### src/rtl/wearable_pkg.sv
// Shared constants for the wearable actuator driver: state codes, actuator bit map, FSM encoding.
package wearable_pkg;

  localparam logic [1:0] SC_IDLE     = 2'b00;
  localparam logic [1:0] SC_LIGHT    = 2'b01;
  localparam logic [1:0] SC_SEVERE   = 2'b10;
  localparam logic [1:0] SC_ACTIVITY = 2'b11;

  localparam int ACT_W         = 6;
  localparam int ACT_BUZZER    = 0;
  localparam int ACT_VIB       = 1;
  localparam int ACT_STEADY_LO = 2;
  localparam int ACT_STEADY_HI = 5;

  typedef enum logic [1:0] {
    S_IDLE   = 2'd0,
    S_ON     = 2'd1,
    S_OFF    = 2'd2,
    S_SNOOZE = 2'd3
  } drv_state_e;

endpackage

### src/rtl/wearable_tick_gen.sv
// Timing-tick divider: tick_o pulses for one cycle every TICK_DIV cycles; clr_i restarts the count.
module wearable_tick_gen #(
  parameter int TICK_DIV = 100000
) (
  input  logic clk,
  input  logic rst,
  input  logic clr_i,
  output logic tick_o
);
  localparam int DW = (TICK_DIV > 1) ? $clog2(TICK_DIV) : 1;

  logic [DW-1:0] div_q;

  assign tick_o = (div_q == DW'(TICK_DIV - 1));

  always_ff @(posedge clk) begin
    if (rst || clr_i || tick_o) begin
      div_q <= '0;
    end else begin
      div_q <= div_q + DW'(1);
    end
  end

endmodule

### src/rtl/wearable_actuator_driver.sv
// Drives actuator pins from fsm_wearable commands: steady bits registered, buzzer/vibration burst-timed.
// Optional acknowledge/snooze is enabled by defining WEARABLE_SNOOZE_EN.
module wearable_actuator_driver
  import wearable_pkg::*;
#(
  parameter int TICK_DIV     = 100000,
  parameter int ON_TICKS     = 100,
  parameter int OFF_TICKS    = 400,
  parameter int BURSTS       = 3,
  parameter int SNOOZE_TICKS = 10000
) (
  input  logic             clk,
  input  logic             rst,
  input  logic [ACT_W-1:0] actuator_cmd,
  input  logic [1:0]       state_code,
  input  logic             ack_btn,
  output logic [ACT_W-1:0] act_drive,
  output logic             alert_active,
  output logic             snoozed,
  output logic             pattern_done
);
  localparam int PH_A   = (ON_TICKS > OFF_TICKS) ? ON_TICKS : OFF_TICKS;
  localparam int PH_MAX = (PH_A > SNOOZE_TICKS) ? PH_A : SNOOZE_TICKS;
  localparam int PW     = (PH_MAX > 1) ? $clog2(PH_MAX) : 1;
  localparam int BW     = $clog2(BURSTS + 1);

  logic [ACT_W-1:0] cmd_q;
  logic [1:0]       sc_q;
  logic             chg_q;
  drv_state_e       state_q, state_d;
  logic [PW-1:0]    phase_q, phase_d, lim_m1;
  logic [BW-1:0]    burst_q, burst_d;
  logic             done_q, done_d;
  logic [1:0]       pulse_d;
  logic             div_clr, tick, ack_evt, restart, chg;

  wearable_tick_gen #(.TICK_DIV(TICK_DIV)) u_tick (
    .clk    (clk),
    .rst    (rst),
    .clr_i  (div_clr),
    .tick_o (tick)
  );

  assign chg = ({actuator_cmd, state_code} != {cmd_q, sc_q});

`ifdef WEARABLE_SNOOZE_EN
  logic ack_q, ack_rise_q;
  always_ff @(posedge clk) begin
    if (rst) begin
      ack_q      <= 1'b0;
      ack_rise_q <= 1'b0;
    end else begin
      ack_q      <= ack_btn;
      ack_rise_q <= ack_btn & ~ack_q;
    end
  end
  assign ack_evt = ack_rise_q;
  assign snoozed = (state_q == S_SNOOZE);
`else
  logic unused_ack;
  assign unused_ack = ack_btn;
  assign ack_evt    = 1'b0;
  assign snoozed    = 1'b0;
`endif

  // While snoozed only a change into SEVERE is allowed to break the silence.
  assign restart = chg_q && ((state_q != S_SNOOZE) || (sc_q == SC_SEVERE));

  always_comb begin
    state_d = state_q;
    phase_d = phase_q;
    burst_d = burst_q;
    done_d  = done_q;
    div_clr = 1'b0;
    case (state_q)
      S_ON:    lim_m1 = PW'(ON_TICKS - 1);
      S_OFF:   lim_m1 = PW'(OFF_TICKS - 1);
      default: lim_m1 = PW'(SNOOZE_TICKS - 1);
    endcase

    if (restart) begin
      state_d = (cmd_q[1:0] != 2'b00) ? S_ON : S_IDLE;
      phase_d = '0;
      burst_d = '0;
      done_d  = 1'b0;
      div_clr = 1'b1;
    end else if (ack_evt && (state_q == S_ON || state_q == S_OFF)) begin
      // Divider is realigned too so the silence lasts a whole number of ticks.
      state_d = S_SNOOZE;
      phase_d = '0;
      div_clr = 1'b1;
    end else if (tick && state_q != S_IDLE) begin
      if (phase_q == lim_m1) begin
        phase_d = '0;
        case (state_q)
          S_ON: begin
            state_d = S_OFF;
            if (burst_q < BW'(BURSTS)) burst_d = burst_q + BW'(1);
          end
          S_OFF: begin
            if (sc_q == SC_SEVERE || burst_q < BW'(BURSTS)) begin
              state_d = S_ON;
            end else begin
              state_d = S_IDLE;
              done_d  = 1'b1;
            end
          end
          default: begin
            state_d = (cmd_q[1:0] != 2'b00) ? S_ON : S_IDLE;
            burst_d = '0;
          end
        endcase
      end else begin
        phase_d = phase_q + PW'(1);
      end
    end

    pulse_d = (state_d == S_ON) ? cmd_q[ACT_VIB:ACT_BUZZER] : 2'b00;
  end

  always_ff @(posedge clk) begin
    if (rst) begin
      cmd_q     <= '0;
      sc_q      <= SC_IDLE;
      chg_q     <= 1'b0;
      state_q   <= S_IDLE;
      phase_q   <= '0;
      burst_q   <= '0;
      done_q    <= 1'b0;
      act_drive <= '0;
    end else begin
      cmd_q     <= actuator_cmd;
      sc_q      <= state_code;
      chg_q     <= chg;
      state_q   <= state_d;
      phase_q   <= phase_d;
      burst_q   <= burst_d;
      done_q    <= done_d;
      act_drive <= {cmd_q[ACT_STEADY_HI:ACT_STEADY_LO], pulse_d};
    end
  end

  assign alert_active = (state_q == S_ON) || (state_q == S_OFF);
  assign pattern_done = done_q;

endmodule

### config.mk
export PLATFORM = ihp-sg13g2
export DESIGN_NAME = wearable_actuator_driver
export DESIGN_NICKNAME = d
export VERILOG_FILES = /design/src/rtl/wearable_pkg.sv /design/src/rtl/wearable_tick_gen.sv /design/src/rtl/wearable_actuator_driver.sv
export SDC_FILE = /design/constraint.sdc
export NUM_CORES = 1
export LEC_CHECK = 0
export ABC_AREA = 1
export BUFFER_PORTS_ARGS = -buffer_cell sg13g2_buf_1
export CORE_UTILIZATION = 50
export DETAILED_ROUTE_END_ITERATION = 12
export PLACE_DENSITY = 0.79
export SLEW_MARGIN = 40
export SYNTH_ARGS = -nofsm -noshare
export SYNTH_HDL_FRONTEND = slang
export SYNTH_HIERARCHICAL = 1
export SYNTH_SLANG_ARGS = --single-unit
### constraint.sdc
create_clock -name clk -period 2 [get_ports clk]
set_clock_uncertainty 0.1 [all_clocks]
set_input_delay 0.1 -clock clk [delete_from_list [all_inputs] [get_ports clk]]
set_output_delay 0.1 -clock clk [all_outputs]
set_load 0.03 [all_outputs]
# Word level (Yosys, flattened, before mapping)
# Cells that the tools add are included.
[op_classes]
order_cmp = 1
n_addsub = 3
n_reduce_logical = 13
eq_ne = 9
n_mux = 11
bitwise_logic = 3
[op_table]
columns = ["cell", "n"]
rows = [
  ["case mux 14 bit (2 select lines)", 1],
  ["adder 17 x 1 -> 17 bit, second input constant", 1],
  ["== test 17 bit, second input constant", 1],
  ["adder 14 x 1 -> 14 bit, second input constant", 1],
  ["== test 14 bit", 1],
  ["2-to-1 mux 14 bit", 1],
  ["2-to-1 mux 2 bit", 4],
  ["inequality test 8 bit", 1],
  ["case mux 2 bit (2 select lines)", 2],
  ["AND reduction 4 bit", 2],
  ["logical OR 1 bit", 5],
  ["== test 2 x 1 -> 1 bit, second input constant", 2],
  ["== test 2 bit, second input constant", 2],
  ["nonzero test 2 bit", 2],
  ["OR reduction 2 bit", 2],
  ["2-to-1 mux 1 bit", 3],
  ["inverter 1 bit", 3],
  ["adder 2 x 1 -> 2 bit, second input constant", 1],
  ["logical AND 1 bit", 2],
  ["less-than comparator 2 bit, second input constant", 1],
  ["inequality test 2 x 1 -> 1 bit, second input constant", 1],
  ["inequality test 2 bit, second input constant", 1],
]
[word_totals]
word_cells = 50
output_inout_bits = 9
reg_bits = 51

# Depth between registers and ports, before layout
# Gate-level depths: netlist of run 1.
[logic_depth]
word_depth = 10
depth_mapped = 16
ltp_nobuf = 16

# By module
# Netlist of run 1, hierarchy kept.
[by_module_without_submodules]
columns = ["module", "instances", "area_each_um2", "cells_per_inst"]
rows = [
  ["wearable_actuator_driver", 1, 3120.8, 201],
  ["wearable_tick_gen", 1, 1449.7, 92],
]

# Worst setup path after synthesis of run 1
# No wires, ideal clock.
[synth_path]
kind = "flip-flop to flip-flop"
from = "reg u_tick.div_q[0]"
to = "reg act_drive[0]"
t_required_ns = 1.777
path_slack_ns = 0.283
t_arrival_ns = 1.494
setup_ns = 0.123
stages_incl_launch_ff = 17
path_buffers = 0
cell_sequence = "dfrbpq_1 > nand2_2 > nor3_2 > inv_1 > nor2_1 > inv_1 > nor4_1 > o21ai_1 > nor2_2 > nand3_1 > nor2_2 > nand2_2 > inv_4 > nand2_2 > nand2_2 > nand3_1 > nor2b_1"
[synth_via]
elab_chain_cells = 7
[synth_rtl]
columns = ["element", "line", "text"]
rows = [
  ["start: declaration", "wearable_tick_gen.sv:12", "logic [DW-1:0] div_q;"],
  ["start signal: assignment", "wearable_tick_gen.sv:20", "div_q <= div_q + DW'(1);"],
  ["== test 17 bit", "wearable_tick_gen.sv:14", "assign tick_o = (div_q == DW'(TICK_DIV - 1));"],
  ["via tick", "wearable_actuator_driver.sv:35", "logic div_clr, tick, ack_evt, restart, chg;"],
  ["logical AND 1 bit", "wearable_actuator_driver.sv:92", "end else if (tick && state_q != S_IDLE) begin"],
  ["2-to-1 mux 2 bit", "wearable_actuator_driver.sv:92", ""],
  ["2-to-1 mux 2 bit", "wearable_actuator_driver.sv:81", "if (restart) begin"],
  ["== test 2 x 1 -> 1 bit", "wearable_actuator_driver.sv:118", "pulse_d = (state_d == S_ON) ? cmd_q[ACT_VIB:ACT_BUZZER] : 2'b00;"],
  ["inverter 1 bit (no line)", "-", ""],
  ["OR reduction 2 bit (no line)", "-", ""],
  ["end signal: assignment", "wearable_actuator_driver.sv:139", "act_drive <= {cmd_q[ACT_STEADY_HI:ACT_STEADY_LO], pulse_d};"],
  ["end: declaration", "wearable_actuator_driver.sv:17", "output logic [ACT_W-1:0] act_drive,"],
]
# The timed path passes the listed nets, and every way through them passes these cells.
# A chain may end at the register's enable or synchronous reset.

# Final worst setup path of run 1
[layout_path]
from = "reg u_tick.div_q[0]"
to = "reg phase_q[10]"
[layout_via]
elab_chain_cells = 2
[layout_rtl]
columns = ["element", "line", "text"]
rows = [
  ["== test 17 bit", "wearable_tick_gen.sv:14", ""],
  ["via tick", "wearable_actuator_driver.sv:35", ""],
  ["logical AND 1 bit", "wearable_actuator_driver.sv:92", ""],
  ["end signal: assignment", "wearable_actuator_driver.sv:136", "phase_q <= phase_d;"],
  ["end: declaration", "wearable_actuator_driver.sv:31", "logic [PW-1:0] phase_q, phase_d, lim_m1;"],
]
# The timed path passes the listed nets, and every way through them passes these cells.

==> results of run 1 <==
==> worst reg2reg max path: stages, from the launching register on <==
cell and delay [ns]:
dfrbpq_1 0.21, nand2_2 0.08, nor3_2 0.13, inv_1 0.05, nor2_1 0.11, inv_1 0.08, nor4_2 0.13, o21ai_1 0.13
buf_2 0.14, inv_1 0.13, nand3_1 0.13, nor2b_1 0.11, nor2_1 0.06, nor3_1 0.09
==> cell usage in the layout (no fill, tap or decap), types with 4 or more instances in the layout <==
| master | Yosys | routed |
|---|---|---|
| nor2_1 | 51 | 51 |
| dfrbpq_1 | 51 | 51 |
| tiehi | 2 | 51 |
| inv_1 | 34 | 39 |
| nor3_1 | 30 | 30 |
| nor2b_1 | 22 | 22 |
| buf_1 | 2 | 22 |
| nand2_1 | 22 | 21 |
| nand3_1 | 15 | 15 |
| a21oi_1 | 10 | 10 |
| nand2_2 | 8 | 9 |
| buf_4 | 0 | 9 |
| xor2_1 | 8 | 8 |
| dlygate4sd3_1 | 0 | 8 |
| nand2b_1 | 5 | 5 |
| o21ai_1 | 5 | 5 |
| nor2_2 | 5 | 5 |
| nor3_2 | 5 | 5 |
| and2_1 | 4 | 4 |
| nand4_1 | 4 | 4 |
==> sequential cells by signal, summed over array words and instances, names as in the netlist <==
name          flops
u_tick/div_q     17
phase_q          14
act_drive         6
cmd_q             6
burst_q           2
sc_q              2
state_q           2
chg_q             1
pattern_done      1
==> logic make-up after synthesis <==
kind of cell              Yosys count  synth area share (%)
AOI/OAI and AO/OA                  15                  2.98
xor gates and xnor gates            8                  2.54
buffers and inverters              38                  4.76
DFF                                51                  54.7
other                               3                 0.476
and+or+nand+nor                   178                  34.6
==> per-layer routing <==
layer   global-route usage [%]  vias to the layer above  share of wire (%)
Metal1                       -                     1106                  -
Metal2                    15.5                      800                 59
Metal3                    7.77                       23                 39
Metal4                       0                        3                1.2
Metal5                       0                        -               0.22
==> stage by stage <==
step / utilization, % / power (mW) / instance area [um^2] / hold slack, ns
finish: 62.4 / 1.87 / 5380 / 0.00847
global placement: 58.7 / 1.49 / 5060 / 0.168
CTS: 62.1 / 1.88 / 5350 / 0.00558
detailed placement: 58.7 / 1.49 / 5060 / 0.169
global route: 62.4 / 1.93 / 5380 / 0.0144
floorplan: - / 1.47 / 4930 / 0.0527
==> how the worst min path moves through the flow <==
| stage | to | cells past startpoint | start | slack [ns] |
|---|---|---|---|---|
| 6_report | burst_q[1] | 4 | rst | 0.008 |
| 5_1_grt | burst_q[1] | 4 | rst | 0.01 |
| 4_1_cts | burst_q[1] | 4 | rst | 0.006 |
| 3_5_place_dp | act_drive[5] | 1 | cmd_q[5] | 0.17 |
| 3_3_place_gp | act_drive[5] | 1 | cmd_q[5] | 0.17 |
| 2_1_floorplan | chg_q | 1 | rst | 0.05 |
==> what timing repair did <==
| action | CTS | global route |
|---|---|---|
| hold buffers | 8 | 0 |
| setup endpoints to repair | 0 | 9 |
| gates resized for setup | 0 | 3 |
| setup buffers | 0 | 2 |
| hold endpoints to repair | 8 | 0 |
==> power groups by stage <==
stage                     registers [mW]  logic (mW)  clock network, mW
final                               1.40      0.0837              0.388
after global routing                1.40      0.0944              0.440
after CTS                           1.40      0.0814              0.405
after detailed placement            1.42      0.0717                  0
after global placement              1.42      0.0706                  0
after floorplan                     1.42      0.0499                  0
==> area by class of cell <==
cell class	count	area share, %
Clock inverter	5	0.506
Multi-Input combinational cell	201	34.3
Sequential cell	51	46.4
Inverter	36	3.77
Clock buffer	9	2.43
Timing Repair Buffer	31	5.56
Tie cell	52	7.01
==> summary.md, run 1 <==
| Metric | Value |
|---|---|
| Peak supply drop | around 2.4 mV |
| # nets final | approximately 390 |
| Non-Filler Instances | around 390 |
| Core outline area | between 0.008 and 0.009 mm^2 |
| N_taps | 0 |
| Worst r2r path cells | 13 |
| Main area contributors after synthesis | dfrbpq_1 55%, nor2_1 8.1%, nor3_1 6.0% |
| Worst Setup Start Kind | flip-flop |
| Cell accounting for the most synthesized area | dfrbpq_1 |
| Worst r2r dst | phase_q[10] |
| Clk sinks | 51 |
| Wire length on Metal2 | 3770 um |
| Drt pass-1 iters | 4 |
| Int Power | roughly 1.6 mW |
| Vias in the first global route | just under 2000 |
| Share of cells above drive strength 1 | about a tenth |
| Pre-CTS WS | roughly 0.096 ns |
| CTS tree | built |
| Pins over their fanout limit | 0 |
| Remaining DRCs | 0 |
| Cts bufs inserted | 9 |
| Worst setup EP type | flip-flop |
| Max Slew Vio Count | 0 |
| Critical path type | flip-flop to flip-flop |
| Mapped Cells | between 200 and 300 |
| Part of the power in registers | 74.8% |
| Die W | between 100 and 150 um |
| Fillers | 460 |
| Buf/Inv on CP | 4 |
| Gate power share | under 10% |
| Status | complete, no violations |
| Die Area | 0.0171 mm^2 |
| Crit share post-route | approximately nine tenths |
| Pin count of the biggest net entering global routing | 9 |
| Setup TNS | 0 ns |
| DR WL/cell | about 16 um |
| Initial DRC count | 100 |
| RSZ-0062 raised after global routing | false |
| Clock transition at path regs | approximately 0.05 ns |
| Lkg Pwr | roughly 220 nW |
| Number of I/O port buffers | 17 |
| Metal3 Wirelength | 2490 um |
| CP Launch Point | u_tick/div_q[0] |
| Reg area | between 0.002 and 0.0025 mm^2 |
| Layout Area Growth over Synthesis | 17.8% |
| Row count | 24 |
| Post-Syn Area | between 0.004 and 0.005 mm^2 |
| Total gr overflow | 0 |
| Detailed placement HPWL | around 4800 um |
| R2r startpoint | u_tick/div_q[0] |
| CP most frequent cell | inv_1 |
| Critical Path Slowest Stage Cell | dfrbpq_1 |
| # setup viols final | 0 |
| Placed Cells | 361 |
| Htree depth | 3 |
| Post-synthesis sequential area ratio | between 50% and 60% |
| Rel. slew slack | between 90% and 100% |
| Worst min path class | input port to flip-flop |
| P_sw | ~270 uW |
| Clock buffer depth | 2 |
| Tot GR Track Use | 5.57% |
| Metal4 Routed Length | 74 um |
| Syn_area_per_cell | around 16 um^2 |
| Initial antenna violation count | 0 |
| Final min period | around 1.8 ns |
| I/O pin cnt | 20 |
| Multi-input gate area | between 0.0015 and 0.002 mm^2 |
| First-pass GRT wire length | between 10000 and 15000 um |
| Placer Congestion | approximately 0.46 |
| Post-synth top cells | 51 x dfrbpq_1, 51 x nor2_1, 34 x inv_1, 30 x nor3_1 |
| Critical Path AT | ~1.8 ns |
| Worst path max stage delay | between 0.2 and 0.25 ns |
| Stages on worst setup path | 13 |
| Worst Max-Slew Pin Slew | 0.233 ns |
| Setup WS post-layout | about 0.18 ns |
| R2r setup slk | roughly 0.18 ns |
| Ys Warns | 4 |
| Initial core utilization | a little over half |
| Area share of the largest cell type after synthesis | approximately 55% |
| Switch share | approximately 14% |
| Die height | between 100 and 150 um |
| Max Cap Violations | 0 |
| Clock share of power | 20.8% |
| Cell Chain, Critical Path | nand2_2 > nor3_2 > inv_1 > nor2_1 > inv_1 > nor4_2 > o21ai_1 > buf_2 > inv_1 > nand3_1 > nor2b_1 > nor2_1 > nor3_1 |
| Diode count | 0 |
| PD cells | 347 mW/mm^2 |
| Crit path capture | phase_q[10] |
| Yosys reg bits | 51 |
| Routed Antenna Nets | 0 |
| Via density per instance | 5.02 |
| Total number of vias | 1932 |
| Skew-Pair Late Insertion Delay | around 0.23 ns |
| DRT Wirelength | between 6000 and 7000 um |
| Crit path max fanout | 6 |
| CP Data Required Time | around 2 ns |
| Max frequency | about 550 MHz |
| Clock Root Buffer | buf_4 |
| Number of distinct library cells after synthesis | 25 |
| Crit path max-delay family | simple AND/OR/NAND/NOR gates |
| Hold Vio Cnt, Final | 0 |
| Ys flop type | dfrbpq_1 |
Power figures use the tool's default switching activity.
==> inputs of run 2 (changes only) <==
- CORE_UTILIZATION: 50 -> 35
- PLACE_DENSITY: 0.79 -> 0.61
==> run 2 against run 1 <==
Compared with the run above:
- via count decreased by 2.8%
- combinational power decreased by 2%
- sequential cell count unchanged
- final cell count increased by 0.26%
- register-to-register slack improved by 0.06 ns
==> summary.md, run 2 (synthesis results as in run 1) <==
| Metric | Value |
|---|---|
| Status | complete, no violations |
| Critical Path AT | 1.77 ns (-0.05 ns) |
| Post-cts sizing count | 0 (unchanged) |
| N_taps | 0 (unchanged) |
| CTS tree | built |
| Remaining DRCs | 0 (unchanged) |
| Max Slew Vio Count | 0 (unchanged) |
| CP Data Required Time | 2.02 ns (+0.02 ns) |
| DRT Wirelength | 6310 um (-0.60%) |
| Detailed placement HPWL | 4810 um (about the same) |
| Row count | 29 (+21%) |
| PD cells | 349 mW/mm^2 (+0.49%) |
| RSZ-0062 raised after global routing | false |
| Fin Hold WS | 0.0245 ns (+0.0161 ns) |
| Crit share post-route | 87.8% (-3.1 points) |
| Cts bufs inserted | 9 (unchanged) |
| I/O pin cnt | 20 (unchanged) |
| Pins over their fanout limit | 0 (unchanged) |
| Diode count | 0 (unchanged) |
| Worst Setup Start Kind | flip-flop |
| Layout Area Growth over Synthesis | 17.6% |
| Htree depth | 3 (unchanged) |
| Share of cells above drive strength 1 | 8.81% (-0.54 points) |
| Hold Vio Cnt, Final | 0 (unchanged) |
| Routed Antenna Nets | 0 (unchanged) |
| Number of I/O port buffers | 17 (unchanged) |
| Max frequency | 570 MHz (+3.6%) |
| Lkg Pwr | 458 nW (+110%) |
| Worst setup EP type | flip-flop |
| Die height | 149 um (+14%) |
| # hold bufs at CTS | 8 (unchanged) |
| First-pass GRT wire length | 10900 um (about the same) |
| Part of the power in registers | 74.5% (-0.3 points) |
| Clk sinks | 51 (unchanged) |
| Initial DRC count | 63 (-37%) |
| Max Cap Violations | 0 (unchanged) |
| Registers with the most flip-flops | u_tick/div_q (17), phase_q (14) |
| Largest register by flop count | u_tick/div_q |
| Skew-Pair Late Insertion Delay | 0.24 ns (about the same) |
| Clock buffer depth | 2 (unchanged) |
| Int Power | 1.60 mW (about the same) |
| Initial core utilization | 36.7% (-16 points) |
| Pin count of the biggest net entering global routing | 9 (unchanged) |
| DR WL/cell | 16.3 um (-0.86%) |
| Placer Congestion | 0.467 (+0.39%) |
| # setup viols final | 0 (unchanged) |
| Final min period | 1.76 ns (-0.0624 ns) |
| Worst Max-Slew Pin Slew | 0.255 ns (+0.0212 ns) |
| Rel. slew slack | 89.8% (-0.85 points) |
| Clock share of power | 21.1% (+0.3 points) |
| Die Area | 0.0223 mm^2 (+31%) |
| Worst min path class | input port to flip-flop |
| Drt pass-1 iters | 4 (unchanged) |
| Clock transition at path regs | 0.05 ns (about the same) |
| Post-CTS setup buffer count | 0 (unchanged) |
| Via density per instance | 4.87 (-3.0%) |
| Setup TNS | 0 ns (unchanged) |
| Number of flip-flops under the largest register name | 17 (unchanged) |
| Core outline area | 0.0125 mm^2 (+45%) |
| Total number of vias | 1878 (-2.8%) |
| Switch share | 14.7% (+0.31 points) |
| P_sw | 276 uW (+2.5%) |
| Peak supply drop | 5.86 mV (+140%) |
| Die W | 149 um (+14%) |
| Tot GR Track Use | 4.31% (-1.3 points) |
| Gate power share | 4.4% (about the same) |
| Crit path max fanout | 5 (-1) |
| Vias in the first global route | 1895 (-2.3%) |
| Commonest cells after routing, fill and taps aside | 51 x nor2_1, 51 x dfrbpq_1, 51 x tiehi, 39 x inv_1, 30 x nor3_1 |
| Total gr overflow | 0 (unchanged) |
| Critical path type | flip-flop to flip-flop |
| Clock Root Buffer | buf_4 |
| # nets final | 394 (+0.25%) |
| Initial antenna violation count | 0 (unchanged) |
run 2: worst paths after layout:
check                                      from          endpoint  slack, ns  cells after the start
worst min register to register         cmd_q[4]      act_drive[4]       0.18                      1
worst max register to register  u_tick/div_q[0]  u_tick/div_q[16]       0.24                     10
worst min-delay path                        rst        burst_q[1]       0.02                      4
worst max-delay path            u_tick/div_q[0]  u_tick/div_q[16]       0.24                     10
run 2: through the flow:
step	util [%]	instance area [um^2]	cells	setup slack [ns]	total power, mW
floorplan	-	4930	342	0.283	1.47
global placement	40.8	5090	364	0.238	1.49
detailed placement	40.8	5090	364	0.227	1.49
CTS	43.1	5380	386	0.207	1.90
global route	43.1	5380	386	0.0143	1.95
finish	43.1	5380	386	0.244	1.87
run 2: area by class of cell:
cell class,count,area (um^2)
multi-input combinational,201,1830
timing repair buffer,32,307
clock buffer,9,131
sequential,51,2500
fill,782,7090
tie,52,377
clock inverter,5,27.2
inverter,36,203
run 2: worst max-delay path: stages (launching register included):
cell	delay, ns
dfrbpq_1	0.21
nand2_2	0.07
nor3_2	0.08
buf_1	0.11
nand4_1	0.17
nor3_2	0.16
nand4_1	0.24
nor3_2	0.18
nand3_1	0.16
nand2b_2	0.05
nor2b_2	0.10
run 2: metal layers:
layer	vias to the layer above	share of wire [%]	global-route usage [%]	wire, um
Metal4	0	0.55	0	35
Metal5	-	0	0	0
Metal1	1107	-	-	-
Metal2	763	56	10.8	3560
Metal3	8	43	6.89	2710
run 2: power groups by stage:
stage / Sequential, mW / Clock, mW / Combinational [mW]
after floorplan: 1.42 / 0 / 0.0499
after global placement: 1.42 / 0 / 0.0722
after detailed placement: 1.42 / 0 / 0.0726
after CTS: 1.39 / 0.425 / 0.0821
after global routing: 1.39 / 0.464 / 0.0928
final: 1.40 / 0.396 / 0.0823
==> inputs of run 3 (changes only) <==
- CAP_MARGIN: default -> 40
- CTS_BUF_LIST: default -> sg13g2_buf_16
==> run 3 against run 2 <==
Compared with the run above:
- die area stayed put
- final cell count is 1.0% lower
- first-iteration DRC count is 7.9% higher
- fmax is 0.79% higher
- sequential share of layout area is 1.8 points lower
- via count is 2.3% lower
- register-to-register slack hardly changed
- global-route usage is 0.054 points lower
- wire length is 0.84% lower
- critical path depth is 6 higher
==> summary.md, run 3 (synthesis results as in run 1) <==
| Metric | Value |
|---|---|
| Status | complete, no violations |
| Max Cap Violations | 0 (unchanged) |
| Detailed placement HPWL | 4810 um (unchanged) |
| # nets final | 390 (-1.0%) |
| Worst Max-Slew Pin Slew | 0.265 ns (+0.00991 ns) |
| Number of I/O port buffers | 17 (unchanged) |
| Tot GR Track Use | 4.25% (-0.054 points) |
| # setup viols final | 0 (unchanged) |
| Via density per instance | 4.80 (-1.3%) |
| Clock Root Buffer | buf_16 |
| Number of flip-flops under the largest register name | 17 (unchanged) |
| Max Slew Vio Count | 0 (unchanged) |
| Commonest cells after routing, fill and taps aside | 51 x nor2_1, 51 x dfrbpq_1, 51 x tiehi, 39 x inv_1, 30 x nor3_1 |
| Clk sinks | 51 (unchanged) |
| DR WL/cell | 16.4 um (+0.20%) |
| Hold Crit Start | state_code[1] |
| Share of cells above drive strength 1 | 8.90% (+0.092 points) |
| Placer Congestion | 0.467 (unchanged) |
| Peak supply drop | 5.28 mV (-9.9%) |
| Pin count of the biggest net entering global routing | 9 (unchanged) |
| Drt pass-1 iters | 4 (unchanged) |
| CP Data Required Time | 1.93 ns (-0.09 ns) |
| Post-DP Area | 0.00509 mm^2 (unchanged) |
| Total gr overflow | 0 (unchanged) |
| Vias in the first global route | 1871 (-1.3%) |
| RSZ-0062 raised after global routing | false |
| Metal3 Wirelength | 2670 um (-1.7%) |
| Critical path type | flip-flop to flip-flop |
| Row count | 29 (unchanged) |
| Rel. slew slack | 89.5% (-0.40 points) |
| DRT Wirelength | 6260 um (-0.84%) |
| Reg area | 0.00250 mm^2 (unchanged) |
| Core outline area | 0.0125 mm^2 (unchanged) |
| Lkg Pwr | 453 nW (-1.2%) |
| Registers with the most flip-flops | u_tick/div_q (17), phase_q (14) |
| Worst Setup Start Kind | flip-flop |
| Worst min path class | input port to flip-flop |
| First-pass GRT wire length | 10600 um (-1.9%) |
| Htree depth | 3 (unchanged) |
| Fillers | 766 (-2.0%) |
| Clock buffer depth | 2 (unchanged) |
| Skew-Pair Late Insertion Delay | 0.16 ns (-0.08 ns) |
| Crit path max fanout | 3 (-2) |
| Remaining DRCs | 0 (unchanged) |
| Largest register by flop count | u_tick/div_q |
| Initial core utilization | 36.7% (unchanged) |
| Cell Chain, Critical Path | nand2_2 > nor3_2 > inv_1 > nor2_1 > inv_1 > nor4_1 > o21ai_1 > nor2_2 > nand3_1 > nor2_2 > nand2_2 > inv_4 > nand2_2 > nand2_2 > nand3_1 > nor2b_1 |
| Total number of vias | 1834 (-2.3%) |
| Multi-input gate area | 0.00183 mm^2 (unchanged) |
| Routed Antenna Nets | 0 (unchanged) |
| Die height | 149 um (unchanged) |
| R2r setup slk | 0.26 ns (about the same) |
| R2r startpoint | u_tick/div_q[0] |
| Layout Area Growth over Synthesis | 22.3% |
| Pins over their fanout limit | 0 (unchanged) |
| Worst setup EP type | flip-flop |
| Worst r2r path cells | 16 (+6) |
| Wire length on Metal2 | 3470 um (-2.6%) |
| Worst path max stage delay | 0.20 ns (-0.04 ns) |
| Fin Hold WS | 0.00822 ns (-0.0163 ns) |
| Die W | 149 um (unchanged) |
| N_taps | 0 (unchanged) |
| Diode count | 0 (unchanged) |
| Initial antenna violation count | 0 (unchanged) |
| Post-cts sizing count | 0 (unchanged) |
| Top sig layer | Metal4 |
| Cts bufs inserted | 9 (unchanged) |
| Max frequency | 574 MHz (+0.79%) |
| Clock transition at path regs | 0.02 ns (-0.03 ns) |
| Die Area | 0.0223 mm^2 (unchanged) |
| Initial DRC count | 68 (+7.9%) |
| Crit path capture | act_drive[1] |
| Post-route cell area | 0.00559 mm^2 (+3.9%) |
| Final min period | 1.74 ns (-0.0137 ns) |
| Hold path depth | 2 (-2) |
| Hold Vio Cnt, Final | 0 (unchanged) |
| PD cells | 438 mW/mm^2 (+26%) |
| CTS tree | built |
| CP Launch Point | u_tick/div_q[0] |
| I/O pin cnt | 20 (unchanged) |
| Metal4 Routed Length | 123 um (+250%) |
| Critical Path Slowest Stage Cell | dfrbpq_1 |
| CP most frequent cell | nand2_2 |
| Worst r2r dst | act_drive[1] |
| Setup TNS | 0 ns (unchanged) |
| Crit share post-route | 87.1% (-0.69 points) |
| Critical Path AT | 1.68 ns (-0.09 ns) |
run 3: cell types whose count changed in the layout (fill, tap and decap cells not counted), sizes merged:
cell and delta:
dlygate4sd3 -4
run 3: stage by stage:
stage	power, mW	util (%)	setup WS [ns]	instances
after floorplan	1.47	-	0.283	342
after global placement	1.49	40.8	0.238	364
after detailed placement	1.49	40.8	0.227	364
after CTS	2.47	44.8	0.216	382
after global routing	2.52	44.8	0.0321	382
final	2.45	44.8	0.258	382
run 3: area by class of cell:
class / instances / area share (%)
Clock buffer: 9 / 7.31
Clock inverter: 5 / 0.487
Tie cell: 52 / 6.75
Inverter: 36 / 3.64
Multi-Input combinational cell: 201 / 32.8
Timing Repair Buffer: 28 / 4.32
Sequential cell: 51 / 44.7
run 3: layer usage:
metal   GRT usage (%)  vias to the layer above
Metal3           6.94                       17
Metal5              0                        -
Metal4          0.124                        0
Metal1              -                     1096
Metal2           10.3                      721
run 3: what timing repair did:
item                                   4_1_cts  5_1_grt
setup buffers                                0        0
endpoints found under the hold margin        4        0
hold buffers                                 4        0
run 3: worst max-delay path, delay by kind of cell (launching register included):
family / cells / cell delay (ns)
compound gates: 1 / 0.13
buf+inv: 3 / 0.15
flops: 1 / 0.20
simple gates: 12 / 1.03
run 3: how the worst min path moves through the flow:
| stage | to | slack [ns] |
|---|---|---|
| 5_1_grt | cmd_q[2] | 0.0003 |
| 3_5_place_dp | act_drive[5] | 0.17 |
| 6_report | sc_q[1] | 0.008 |
| 2_1_floorplan | chg_q | 0.05 |
| 4_1_cts | cmd_q[2] | 0.002 |
| 3_3_place_gp | u_tick/div_q[0] | 0.17 |
run 3: power by group:
part,total [mW],switching [mW],internal (mW)
Sequential,1.41,0.00574,1.40
Combinational,0.0774,0.0472,0.0302
Clock,0.964,0.302,0.661
Total,2.45,0.355,2.09
